$ cat config.mk
export PLATFORM = asap7
export DESIGN_NAME = pkg_tx_frame
export DESIGN_NICKNAME = d
export VERILOG_FILES = /design/src/rtl/pkg_tx_frame.sv
export SDC_FILE = /design/constraint.sdc
export NUM_CORES = 1
export LEC_CHECK = 0
export BUFFER_PORTS_ARGS = -buffer_cell BUFx2_ASAP7_75t_R
export CORE_UTILIZATION = 30
export CORNER = WC
export DETAILED_ROUTE_END_ITERATION = 7
export GPL_TIMING_DRIVEN = 1
export PLACE_DENSITY = 0.54
export SKIP_LAST_GASP = 1
export SYNTH_ARGS = -nofsm -noshare
export SYNTH_HDL_FRONTEND = slang
export SYNTH_SLANG_ARGS = --single-unit
$ cat constraint.sdc
# times in ps, capacitances in fF
create_clock -name i_clk_sys -period 1050 [get_ports i_clk_sys]
set_clock_uncertainty 5 [all_clocks]
set_input_delay 210 -clock i_clk_sys [delete_from_list [all_inputs] [get_ports i_clk_sys]]
set_output_delay 210 -clock i_clk_sys [all_outputs]
set_load 1 [all_outputs]
$ cat src/rtl/pkg_tx_frame.sv
// Buffers one package of 16-bit words and re-sends it as a framed byte stream:
// two sync bytes, the package bytes MSB-first, then an 8-bit additive checksum.
module pkg_tx_frame #(
    parameter int         DEPTH = 16,
    parameter logic [7:0] SYNC0 = 8'hEB,
    parameter logic [7:0] SYNC1 = 8'h90
) (
    input  logic        i_clk_sys,
    input  logic        i_rst_n,
    input  logic [15:0] i_pkg_d,
    input  logic        i_pkg_vld,
    output logic        o_pkg_done,
    output logic [7:0]  o_tx_d,
    output logic        o_tx_vld,
    input  logic        i_tx_rdy,
    output logic        o_pkg_err,
    output logic        o_busy
);

    localparam int         AW    = $clog2(DEPTH);
    localparam logic [8:0] MAX_N = 9'(DEPTH - 1);

    typedef enum logic [2:0] {
        ST_IDLE, ST_LOAD, ST_DROP, ST_SYNC0, ST_SYNC1, ST_DATA, ST_CSUM, ST_DONE
    } state_t;

    state_t          r_state;
    logic [7:0]      r_n;
    logic [7:0]      r_cnt;
    logic [7:0]      r_csum;
    logic [AW-1:0]   r_rptr;
    logic            r_hi_shown;
    logic [7:0]      r_tx_d;
    logic            r_tx_vld;
    logic            r_pkg_done;
    logic            r_pkg_err;
    logic [15:0]     r_mem [DEPTH];

    logic            w_accept;
    logic            w_wr_en;
    logic [AW-1:0]   w_wr_addr;
    logic            w_oversize;
    logic [7:0]      w_word_sum;
    logic [AW-1:0]   w_rptr_inc;
    logic [15:0]     w_rd_word;
    logic [15:0]     w_next_word;
    logic            w_in_rx;

    assign w_accept    = r_tx_vld & i_tx_rdy;
    assign w_in_rx     = (r_state == ST_IDLE) || (r_state == ST_LOAD) || (r_state == ST_DROP);
    assign w_wr_en     = i_pkg_vld && ((r_state == ST_IDLE) || (r_state == ST_LOAD));
    assign w_wr_addr   = (r_state == ST_IDLE) ? '0 : r_cnt[AW-1:0];
    assign w_oversize  = {1'b0, i_pkg_d[7:0]} > MAX_N;
    assign w_word_sum  = i_pkg_d[15:8] + i_pkg_d[7:0];
    assign w_rptr_inc  = r_rptr + AW'(1);
    assign w_rd_word   = r_mem[r_rptr];
    assign w_next_word = r_mem[w_rptr_inc];

    always_ff @(posedge i_clk_sys) begin
        if (w_wr_en) begin
            r_mem[w_wr_addr] <= i_pkg_d;
        end
    end

    always_ff @(posedge i_clk_sys or negedge i_rst_n) begin
        if (!i_rst_n) begin
            r_state    <= ST_IDLE;
            r_n        <= '0;
            r_cnt      <= '0;
            r_csum     <= '0;
            r_rptr     <= '0;
            r_hi_shown <= 1'b0;
            r_tx_d     <= '0;
            r_tx_vld   <= 1'b0;
            r_pkg_done <= 1'b0;
            r_pkg_err  <= 1'b0;
        end else begin
            r_pkg_done <= 1'b0;
            // Words arriving while a frame is on the wire are dropped and flagged.
            r_pkg_err  <= i_pkg_vld && !w_in_rx;
            case (r_state)
                ST_IDLE: begin
                    if (i_pkg_vld) begin
                        r_n    <= i_pkg_d[7:0];
                        r_cnt  <= 8'd1;
                        r_rptr <= '0;
                        r_csum <= w_word_sum;
                        if (w_oversize) begin
                            r_state <= ST_DROP;
                        end else if (i_pkg_d[7:0] == 8'd0) begin
                            r_tx_d   <= SYNC0;
                            r_tx_vld <= 1'b1;
                            r_state  <= ST_SYNC0;
                        end else begin
                            r_state <= ST_LOAD;
                        end
                    end
                end
                ST_LOAD: begin
                    if (i_pkg_vld) begin
                        r_csum <= r_csum + w_word_sum;
                        if (r_cnt == r_n) begin
                            r_tx_d   <= SYNC0;
                            r_tx_vld <= 1'b1;
                            r_state  <= ST_SYNC0;
                        end else begin
                            r_cnt <= r_cnt + 8'd1;
                        end
                    end
                end
                ST_DROP: begin
                    if (i_pkg_vld) begin
                        if (r_cnt == r_n) begin
                            r_pkg_err  <= 1'b1;
                            r_pkg_done <= 1'b1;
                            r_state    <= ST_IDLE;
                        end else begin
                            r_cnt <= r_cnt + 8'd1;
                        end
                    end
                end
                ST_SYNC0: begin
                    if (w_accept) begin
                        r_tx_d  <= SYNC1;
                        r_state <= ST_SYNC1;
                    end
                end
                ST_SYNC1: begin
                    if (w_accept) begin
                        r_tx_d     <= w_rd_word[15:8];
                        r_hi_shown <= 1'b1;
                        r_state    <= ST_DATA;
                    end
                end
                ST_DATA: begin
                    if (w_accept) begin
                        if (r_hi_shown) begin
                            r_tx_d     <= w_rd_word[7:0];
                            r_hi_shown <= 1'b0;
                        end else if (r_rptr == r_n[AW-1:0]) begin
                            r_tx_d  <= r_csum;
                            r_state <= ST_CSUM;
                        end else begin
                            r_tx_d     <= w_next_word[15:8];
                            r_rptr     <= w_rptr_inc;
                            r_hi_shown <= 1'b1;
                        end
                    end
                end
                ST_CSUM: begin
                    if (w_accept) begin
                        r_tx_vld   <= 1'b0;
                        r_pkg_done <= 1'b1;
                        r_state    <= ST_DONE;
                    end
                end
                ST_DONE: begin
                    r_state <= ST_IDLE;
                end
                default: begin
                    r_state <= ST_IDLE;
                end
            endcase
        end
    end

    assign o_tx_d     = r_tx_d;
    assign o_tx_vld   = r_tx_vld;
    assign o_pkg_done = r_pkg_done;
    assign o_pkg_err  = r_pkg_err;
    assign o_busy     = (r_state != ST_IDLE);

endmodule

---- After elaboration in Yosys (flattened, before gate mapping) ----
Memories as Yosys holds them, arrays and structs flattened.
Cells that the tools add are included.
storage, ports and cells
  register bits after elaboration ......... 43
  RAM bits ................................ 256
  output and inout port bits .............. 12
  memories ................................ 1
cells by class
  add/subtract/negate cells ............... 4
  $lt $le $gt $ge ......................... 1
  equal/unequal tests ..................... 25
  mux-type cells .......................... 59
  bitwise logic cells ..................... 1
  reduce and logical (&&, ||, !) cells .... 23
memory list
  memory  depth  bits a word  rd ports  clocked after Yosys merged registers in  wr ports  RTL line  source
  r_mem   16     16           2         0                                        1         37        logic [15:0] r_mem [DEPTH];
operators with widths
  operator               number
  $mux W8                15
  $pmux W8 S5            1
  $mux W3                11
  $pmux W8 S2            2
  $ne A2 B2 Y1 const B   12
  $pmux W3 S8            1
  $mux W4                5
  $mux W1                18
  $add A8 B8 Y8          2
  $eq A3 B3 Y1 const B   4
  $reduce_and A11 Y1     1
  $reduce_and A9 Y1      1
  $add A8 B1 Y8 const B  1
  $eq A8 B8 Y1           1
  $gt A8 B4 Y1 const B   1
  $logic_not A8 Y1       1
  $ne A2 B1 Y1 const B   4
  $pmux W4 S2            1
  $reduce_bool A2 Y1     4
  $reduce_and A7 Y1      1
  $eq A3 B2 Y1 const B   2
  $reduce_and A3 Y1      2
  $reduce_bool A3 Y1     2
  $reduce_and A5 Y1      1
  other kinds (15)       19

---- Longest topological paths before layout ----
Gate-level depths: netlist of the first run.
  depth after elaboration ................. 8
  gate-level depth with buffers ........... 15
  gate-level depth less buffers ........... 13

---- Worst setup path after synthesis of the first run ----
OpenSTA, ideal clock, no wires.
  path kind ............................... input port to flip-flop
  start ................................... in i_pkg_d[0]
  end ..................................... reg r_csum[7]
  setup time .............................. 36.9 ps
  data arrival time ....................... 847.8 ps
  data required time ...................... 1,008.1 ps
  setup slack ............................. 160.4 ps
  cell stages on the path ................. 14
  path buffers ............................ 2
  cell sequence ........................... BUFx2 BUFx2 AND2x2 FAx1 INVx1 FAx1 INVx1 FAx1 MAJx2 OA31x2 OR4x1 AO31x2 AO32x1 NOR3x1
between the ends
  word-level cells in the longest chain between the ends .. 4
ends and longest elaborated chain
  what                  RTL line  source
  from (decl)           10        input logic [15:0] i_pkg_d,
  $add A8 B8 Y8 *       54        assign w_word_sum = i_pkg_d[15:8] + i_pkg_d[7:0];
  $add A8 B8 Y8         101       r_csum <= r_csum + w_word_sum;
  $mux W8               100       if (i_pkg_vld) begin
  $pmux W8 S2 *         81        case (r_state)
  to (signal assigned)  87        r_csum <= w_word_sum;
  to (signal assigned)  101
  to (decl)             30        logic [7:0] r_csum;
Every way passes the cells marked *; elsewhere a longest branch is shown, timed or not. The select of a mux whose other input is x is not followed.
A chain may end at the register's enable or synchronous reset.

---- Worst setup path after layout of the first run ----
  start ................................... reg r_rptr[1]
  end ..................................... reg r_tx_d[1] (netlist: o_tx_d[1])
between the ends
  word-level cells in the longest chain between the ends .. 6
ends and longest elaborated chain
  what                    RTL line  source
  from (decl)             31        logic [AW-1:0] r_rptr;
  from (signal assigned)  145       r_rptr <= w_rptr_inc;
  $add A4 B1 Y4           55        assign w_rptr_inc = r_rptr + AW'(1);
  $mem_v2 Z16 W16         n/a
  $mux W8                 140       end else if (r_rptr == r_n[AW-1:0]) begin
  $mux W8                 137       if (r_hi_shown) begin
  $mux W8                 136       if (w_accept) begin
  $pmux W8 S5 *           81
  to (signal assigned)    138       r_tx_d <= w_rd_word[7:0];
  to (signal assigned)    141       r_tx_d <= r_csum;
  to (signal assigned)    144       r_tx_d <= w_next_word[15:8];
  to (decl)               33        logic [7:0] r_tx_d;
Marked as above.

==> results of run 1 <==
## cells in the mapped netlist, drive strengths merged, types with 2 or more instances
master,n
AO21,309
DFFHQN,256
NOR2,186
NAND2,183
BUF,160
OA21,125
OA211,120
INV,116
AND2,58
AO221,43
DFFASRHQN,43
OR3,41
AND3,33
OAI22,21
OR2,21
AOI21,19
OAI21,17
OR4,13
AO32,12
XNOR2,12
XOR2,12
AO222,7
MAJ,7
AO22,6
OA22,6
FA,5
NAND3,5
AND4,3
NOR3,2
OA31,2
## where the power goes
group | internal (mW) | switching [mW]
Sequential | 0.461 | 0.0939
Clock | 0.114 | 0.0969
Combinational | 0.364 | 0.330
## kinds of logic (layout without fill, tap and decap cells)
logic type / after synthesis / in the layout
AO/OA/AOI/OAI: 692 / 692
buffers and inverters: 276 / 216
XOR/XNOR: 24 / 24
flip-flops: 299 / 299
AND/OR/NAND/NOR: 547 / 547
other: 1 / 43
adder cells (fa/ha/maj): 12 / 12
## final cells by class
class                           count  area (µm²)  area share (%)
Clock buffer                       29        7.26            2.95
Clock inverter                      4       0.437           0.178
Inverter                          116        5.18            2.10
Multi-Input combinational cell   1275         128            51.8
Sequential cell                   299        91.0            36.9
Tap cell                          258        7.52            3.05
Tie cell                           43        1.88           0.763
Timing Repair Buffer               67        5.44            2.21
## state kept, by name, indices dropped and copies added, names as in the netlist, 3 cells and up
name,flops
o_tx_d,8
r_cnt,8
r_csum,8
r_mem,256
r_n,8
r_rptr,4
r_state,3
## worst max-delay path by stage
stage,endpoint,cells after the start
global route,o_tx_d[1]$_DFFE_PN0P_,10
floorplan,r_csum[7]$_DFFE_PN0P_,14
detailed placement,r_csum[6]$_DFFE_PN0P_,13
CTS,r_csum[6]$_DFFE_PN0P_,13
finish,o_tx_d[1]$_DFFE_PN0P_,10
global placement,r_csum[6]$_DFFE_PN0P_,13
## layer usage
layer  GRT usage (%)  vias up
M1                 -     6281
M2              19.8     9859
M3              16.6      939
M4              2.09       56
M5             0.999        0
M6                 0        0
M7                 0        -
## critical path: stages, from the launching register on
cell and delay (ps):
DFFASRHQNx1 169, BUFx2 89, BUFx6f 75, BUFx3 113, NAND2x1 26, OA211x2 57
AO221x1 49, AO32x1 50, OA211x2 50, OR4x1 56, OA21x2 38
==> impl_metrics.csv, run 1 <==
group,metric,value,unit
run_status,status,"completed",
clock_tree,numCtsBuffers,19,
logic_synthesis,ys_warn_count,1,
global_routing,grt_overflow,0,
logic_synthesis,synth_compound_area_share,30.9,%
clock_tree,ctsHoldBuffers,0,
setup_path,end_kind,"flip-flop",
logic_synthesis,synth-seq-cells,299,
placed_design,dpl_cell_area,239,µm²
logic_synthesis,syn_inst,1851,
finish,drive_above_1_share,26.2,%
power,power,1.46,mW
clock_tree,cts.sinks,299,
sta,max_freq,1.20,GHz
logic_synthesis,synthAdderAreaFrac,0.820,%
power,power.leakage,2830,nW
finish,final_common_cell,"AO21x1",
routing,route.vias.total,17135,
sta,slew_violations,0,
setup_path,required,1157,ps
routing,ant_nets,0,
power,ir_worst_vdd,1.62,mV
run,maxCapViolCount,0,
routing,viasPerCell,8.19,
sta,setup_violations,0,
setup_path,path_max_fanout,60,
placed_design,pre_cts_ws,106,ps
worst_hold_path,hp-start,"o_tx_d[7]$_DFFE_PN0P_",
logic_synthesis,ys_async_sr_fraction,14.4,%
logic_synthesis,synth_flop_cell,"DFFHQNx1",
setup_path,path_class,"flip-flop to flip-flop",
sta,hold_viol,0,
logic_synthesis,syn_area,236,µm²
routing,route.m3.wl,3.02,mm
finish,finalNonFillerCells,2091,
finish,nFillCells,3606,
sta,tns,0,ps
finish,syn_to_final_growth,4.19,%
die,coreArea,779,µm²
logic_synthesis,avgSynthCellArea,0.128,µm²
power,power_density,5930,nW/µm²
clock_tree,cts_setup_buffers,0,
routing,wl_m4,566,µm
routing,dr.pass1.iters,6,
logic_synthesis,post_synth_num_cell_types,52,
routing,detail_route.wl_per_cell,3.01,µm
clock_tree,root_buffer,"BUFx8",
setup_path,cp-start-kind,"flip-flop",
logic_synthesis,synth_area_leaders,"DFFHQNx1 32%, AO21x1 11%, DFFASRHQNx1 6.9%, NOR2x1 6.8%, NAND2x1 6.7%",
sta,period_share,79.6,%
finish,final_nets,1846,
global_routing,track_usage,8.13,%
die,rows,103,
worst_hold_path,holdPathStages,1,
setup_path,reg2regPathDepth,10,
clock_tree,clk_pin_slew_worst_paths,25,ps
die,die-area,904,µm²
sta,timing.final.crit_period,835,ps
sta,max_slew_margin,16.2,%
clock_tree,cts_tree,"built",
finish,final_area,246,µm²
logic_synthesis,synth_top_area_share,31.6,%
logic_synthesis,synthSimpleGateAreaFrac,20.7,%
setup_path,cp-startpoint,"r_rptr[1]$_DFFE_PN0P_",
sta,setup_slack,215,ps
setup_path,regToRegStartpoint,"r_rptr[1]$_DFFE_PN0P_",
sta,tightestPinTransition,268,ps
placed_design,gp_congestion,0.580,
routing,wl_m2,2.63,mm
placed_design,portBuffers,31,
die,initial_core_util,30.3,%
global_routing,grt_pass1_wl,9.08,mm
logic_synthesis,synth_xor_area_share,1.64,%
setup_path,worst_ep_arrival_time,943,ps
setup_path,worst-r2r-setup-slack,215,ps
sta,hold-worst-slack,87.4,ps
finish,final_cell_mix,"308 x AO21x1, 256 x DFFHQNx1, 185 x NOR2x1",
routing,drc,0,
routing,routed_wirelength,6.29,mm
die,die_y,30.1,µm
finish,n_antenna_cell,0,
logic_synthesis,synth_comb_area_leader,"compound AO/OA/AOI/OAI gates",
placed_design,dp.cells,2058,
setup_path,r2r-end,"o_tx_d[1]$_DFFE_PN0P_",
clock_tree,clock_path_buffers,3,
worst_hold_path,hold_class,"flip-flop to flip-flop",
clock_tree,cts_resized,0,
routing,topRoutingLayerUsed,"M5",
die,die_w,30.1,µm
clock_tree,clk_latency,131,ps
global_routing,grt_max_degree,61,
logic_synthesis,synth_top_cell_by_area,"DFFHQNx1",
clock_tree,cts_max_level,1,
placed_design,hpwl,4.14,mm
global_routing,grt_pass1_vias,14806,
die,boundaryPins,32,
routing,drtIter0Drc,430,
worst_hold_path,min_to,"o_tx_d[7]$_DFFE_PN0P_",
sta,rsz0062_at_grt,"no",
finish,final_core_util,31.6,%
logic_synthesis,ys_seq_area_share,38.5,%
Note: power is estimated with default switching activity, not from simulation.
==> inputs of run 2 (changes only) <==
==> constraint.sdc (replaced) <==
# times in ps, capacitances in fF
create_clock -name i_clk_sys -period 790 [get_ports i_clk_sys]
set_clock_uncertainty 5 [all_clocks]
set_input_delay 158 -clock i_clk_sys [delete_from_list [all_inputs] [get_ports i_clk_sys]]
set_output_delay 158 -clock i_clk_sys [all_outputs]
set_load 1 [all_outputs]
==> run 2 against run 1 <==
Global-route usage decreased by 0.14 points. Power is 32% higher. Die area is the same. Via count fell by 0.44%. Sequential share of layout area decreased by 0.26 points. Fmax increased by 18%. Wire length down 2.7%. Critical path depth shrank 1. Combinational power grew 35%. Non-clock buffer count is 29 higher. Count of clock-buffer cells in the layout decreased by 1. Critical endpoint unchanged. Largest cell class unchanged.
==> impl_metrics.csv, run 2 (synthesized netlist as in run 1, its figures left out) <==
group,metric,value,unit
routing,detail_route.wl_per_cell,2.89,µm
setup_path,cp-endpoint,"o_tx_d[1]$_DFFE_PN0P_",
finish,final_nets,1875,
setup_path,path_max_fanout,29,
sta,timing.final.crit_period,709,ps
sta,slew_violations,0,
clock_tree,cts_tree,"built",
finish,largest_reg_flops,256,
routing,routed_wirelength,6.12,mm
finish,n_antenna_cell,0,
die,die_w,30.1,µm
setup_path,end_kind,"flip-flop",
setup_path,cp-start-kind,"flip-flop",
die,coreArea,779,µm²
die,die_y,30.1,µm
routing,drc,0,
placed_design,gp_congestion,0.577,
clock_tree,numCtsBuffers,19,
finish,top_register,"r_mem",
power,pwr-share-clk,13.7,%
clock_tree,ctsHoldBuffers,0,
routing,drtIter0Drc,478,
finish,final_cell_mix,"308 x AO21x1, 256 x DFFHQNx1, 185 x NOR2x1",
die,rows,103,
die,boundaryPins,32,
global_routing,grt_pass1_wl,9.00,mm
setup_path,max_stage_delay,167,ps
setup_path,cp-startpoint,"r_rptr[0]$_DFFE_PN0P_",
sta,setup_violations,0,
setup_path,reg2regPathDepth,9,
die,die-area,904,µm²
setup_path,r2r-end,"o_tx_d[1]$_DFFE_PN0P_",
finish,finalNonFillerCells,2120,
setup_path,required,898,ps
setup_path,worst-r2r-setup-slack,81,ps
setup_path,cpMostUsedCell,"OA21x2",
routing,viasPerCell,8.05,
sta,period_share,89.7,%
sta,max_slew_margin,19.0,%
worst_hold_path,hold_class,"primary input to asynchronous set/reset pin",
routing,wl_m4,474,µm
finish,final_common_cell,"AO21x1",
power,power.leakage,2860,nW
setup_path,crit_chain,"BUFx5, NAND2x2, OAI22x1, AO221x1, OA21x2, AO32x1, OA211x2, OR4x1, OA21x2",
routing,dr.pass1.iters,4,
clock_tree,cts.sinks,299,
sta,rsz0062_at_grt,"no",
power,p_switching,0.691,mW
global_routing,grt_max_degree,72,
finish,syn_to_final_growth,4.92,%
power,ir_worst_vdd,1.91,mV
sta,tightestPinTransition,259,ps
clock_tree,cts_resized,0,
power,pwr-share-comb,48.4,%
clock_tree,clk_latency,132,ps
finish,drive_above_1_share,27.3,%
setup_path,worst_ep_arrival_time,816,ps
clock_tree,root_buffer,"BUFx8",
power,seqPwrFrac,37.9,%
clock_tree,cts_max_level,1,
global_routing,grt_overflow,0,
sta,max_freq,1.41,GHz
clock_tree,clock_path_buffers,3,
power,power_density,7790,nW/µm²
routing,ant_nets,0,
placed_design,hpwl,4.06,mm
global_routing,grt_pass1_vias,14699,
routing,route.m3.wl,2.94,mm
setup_path,path_class,"flip-flop to flip-flop",
routing,route.vias.total,17060,
global_routing,track_usage,8.00,%
power,internal_power,1.24,mW
setup_path,crit_buf_inv,1,
die,initial_core_util,30.3,%
routing,wl_m2,2.63,mm
setup_path,path_delay_family,"compound AO/OA/AOI/OAI gates",
clock_tree,clk_pin_slew_worst_paths,24,ps
clock_tree,cts_setup_buffers,0,
sta,hold_viol,0,
finish,final_area,248,µm²
run,maxCapViolCount,0,
run_status,status,"completed",
setup_path,critPathSlowestCell,"DFFASRHQNx1",
setup_path,cp_num_cells,9,
placed_design,dpl_cell_area,241,µm²
power,p_sw_share,35.7,%
placed_design,portBuffers,31,
setup_path,regToRegStartpoint,"r_rptr[0]$_DFFE_PN0P_",
placed_design,dp.cells,2087,
## run 2: power groups by stage
stage	clock [mW]	combinational (mW)	sequential, mW
after global placement	0	0.923	0.744
after CTS	0.268	0.931	0.734
final	0.264	0.936	0.733
after global routing	0.279	0.977	0.743
after floorplan	0	0.831	0.723
after detailed placement	0	0.926	0.745
## run 2: metal layers
metal	part of all wire, %	global-route usage [%]
M5	1.4	1.03
M2	43	20.0
M3	48	16.2
M4	7.7	1.51
M6	0	0
M7	0	0
## run 2: area by class of cell
class | instances | area [µm²]
Multi-Input combinational cell | 1275 | 128
Fill cell | 3569 | 531
Tap cell | 258 | 7.52
Clock buffer | 28 | 6.60
Tie cell | 43 | 1.88
Inverter | 116 | 5.18
Timing Repair Buffer | 96 | 7.74
Clock inverter | 5 | 0.467
Sequential cell | 299 | 91.0
## run 2: worst min-delay path by stage
stage                          start                     to  cells after the start
2_1_floorplan  o_tx_d[7]$_DFFE_PN0P_  o_tx_d[7]$_DFFE_PN0P_                      1
3_3_place_gp   o_tx_d[7]$_DFFE_PN0P_  o_tx_d[7]$_DFFE_PN0P_                      1
3_5_place_dp   o_tx_d[7]$_DFFE_PN0P_  o_tx_d[7]$_DFFE_PN0P_                      1
4_1_cts                      i_rst_n  r_csum[1]$_DFFE_PN0P_                      1
5_1_grt                      i_rst_n  r_csum[1]$_DFFE_PN0P_                      1
6_report                     i_rst_n  o_tx_d[0]$_DFFE_PN0P_                      1
## run 2: metrics by stage
stage / hold WS [ps] / total power, mW / setup slack (ps) / TNS [ps] / utilization (%)
after floorplan: 75.3 / 1.55 / -1.67 / -1.67 / -
after global placement: 84.2 / 1.67 / 4.87 / 0 / 30.9
after detailed placement: 84.9 / 1.67 / 4.07 / 0 / 30.9
after CTS: 35.3 / 1.93 / 98.5 / 0 / 31.8
after global routing: 36.9 / 2.00 / 75.4 / 0 / 31.8
final: 40.4 / 1.93 / 81.4 / 0 / 31.8
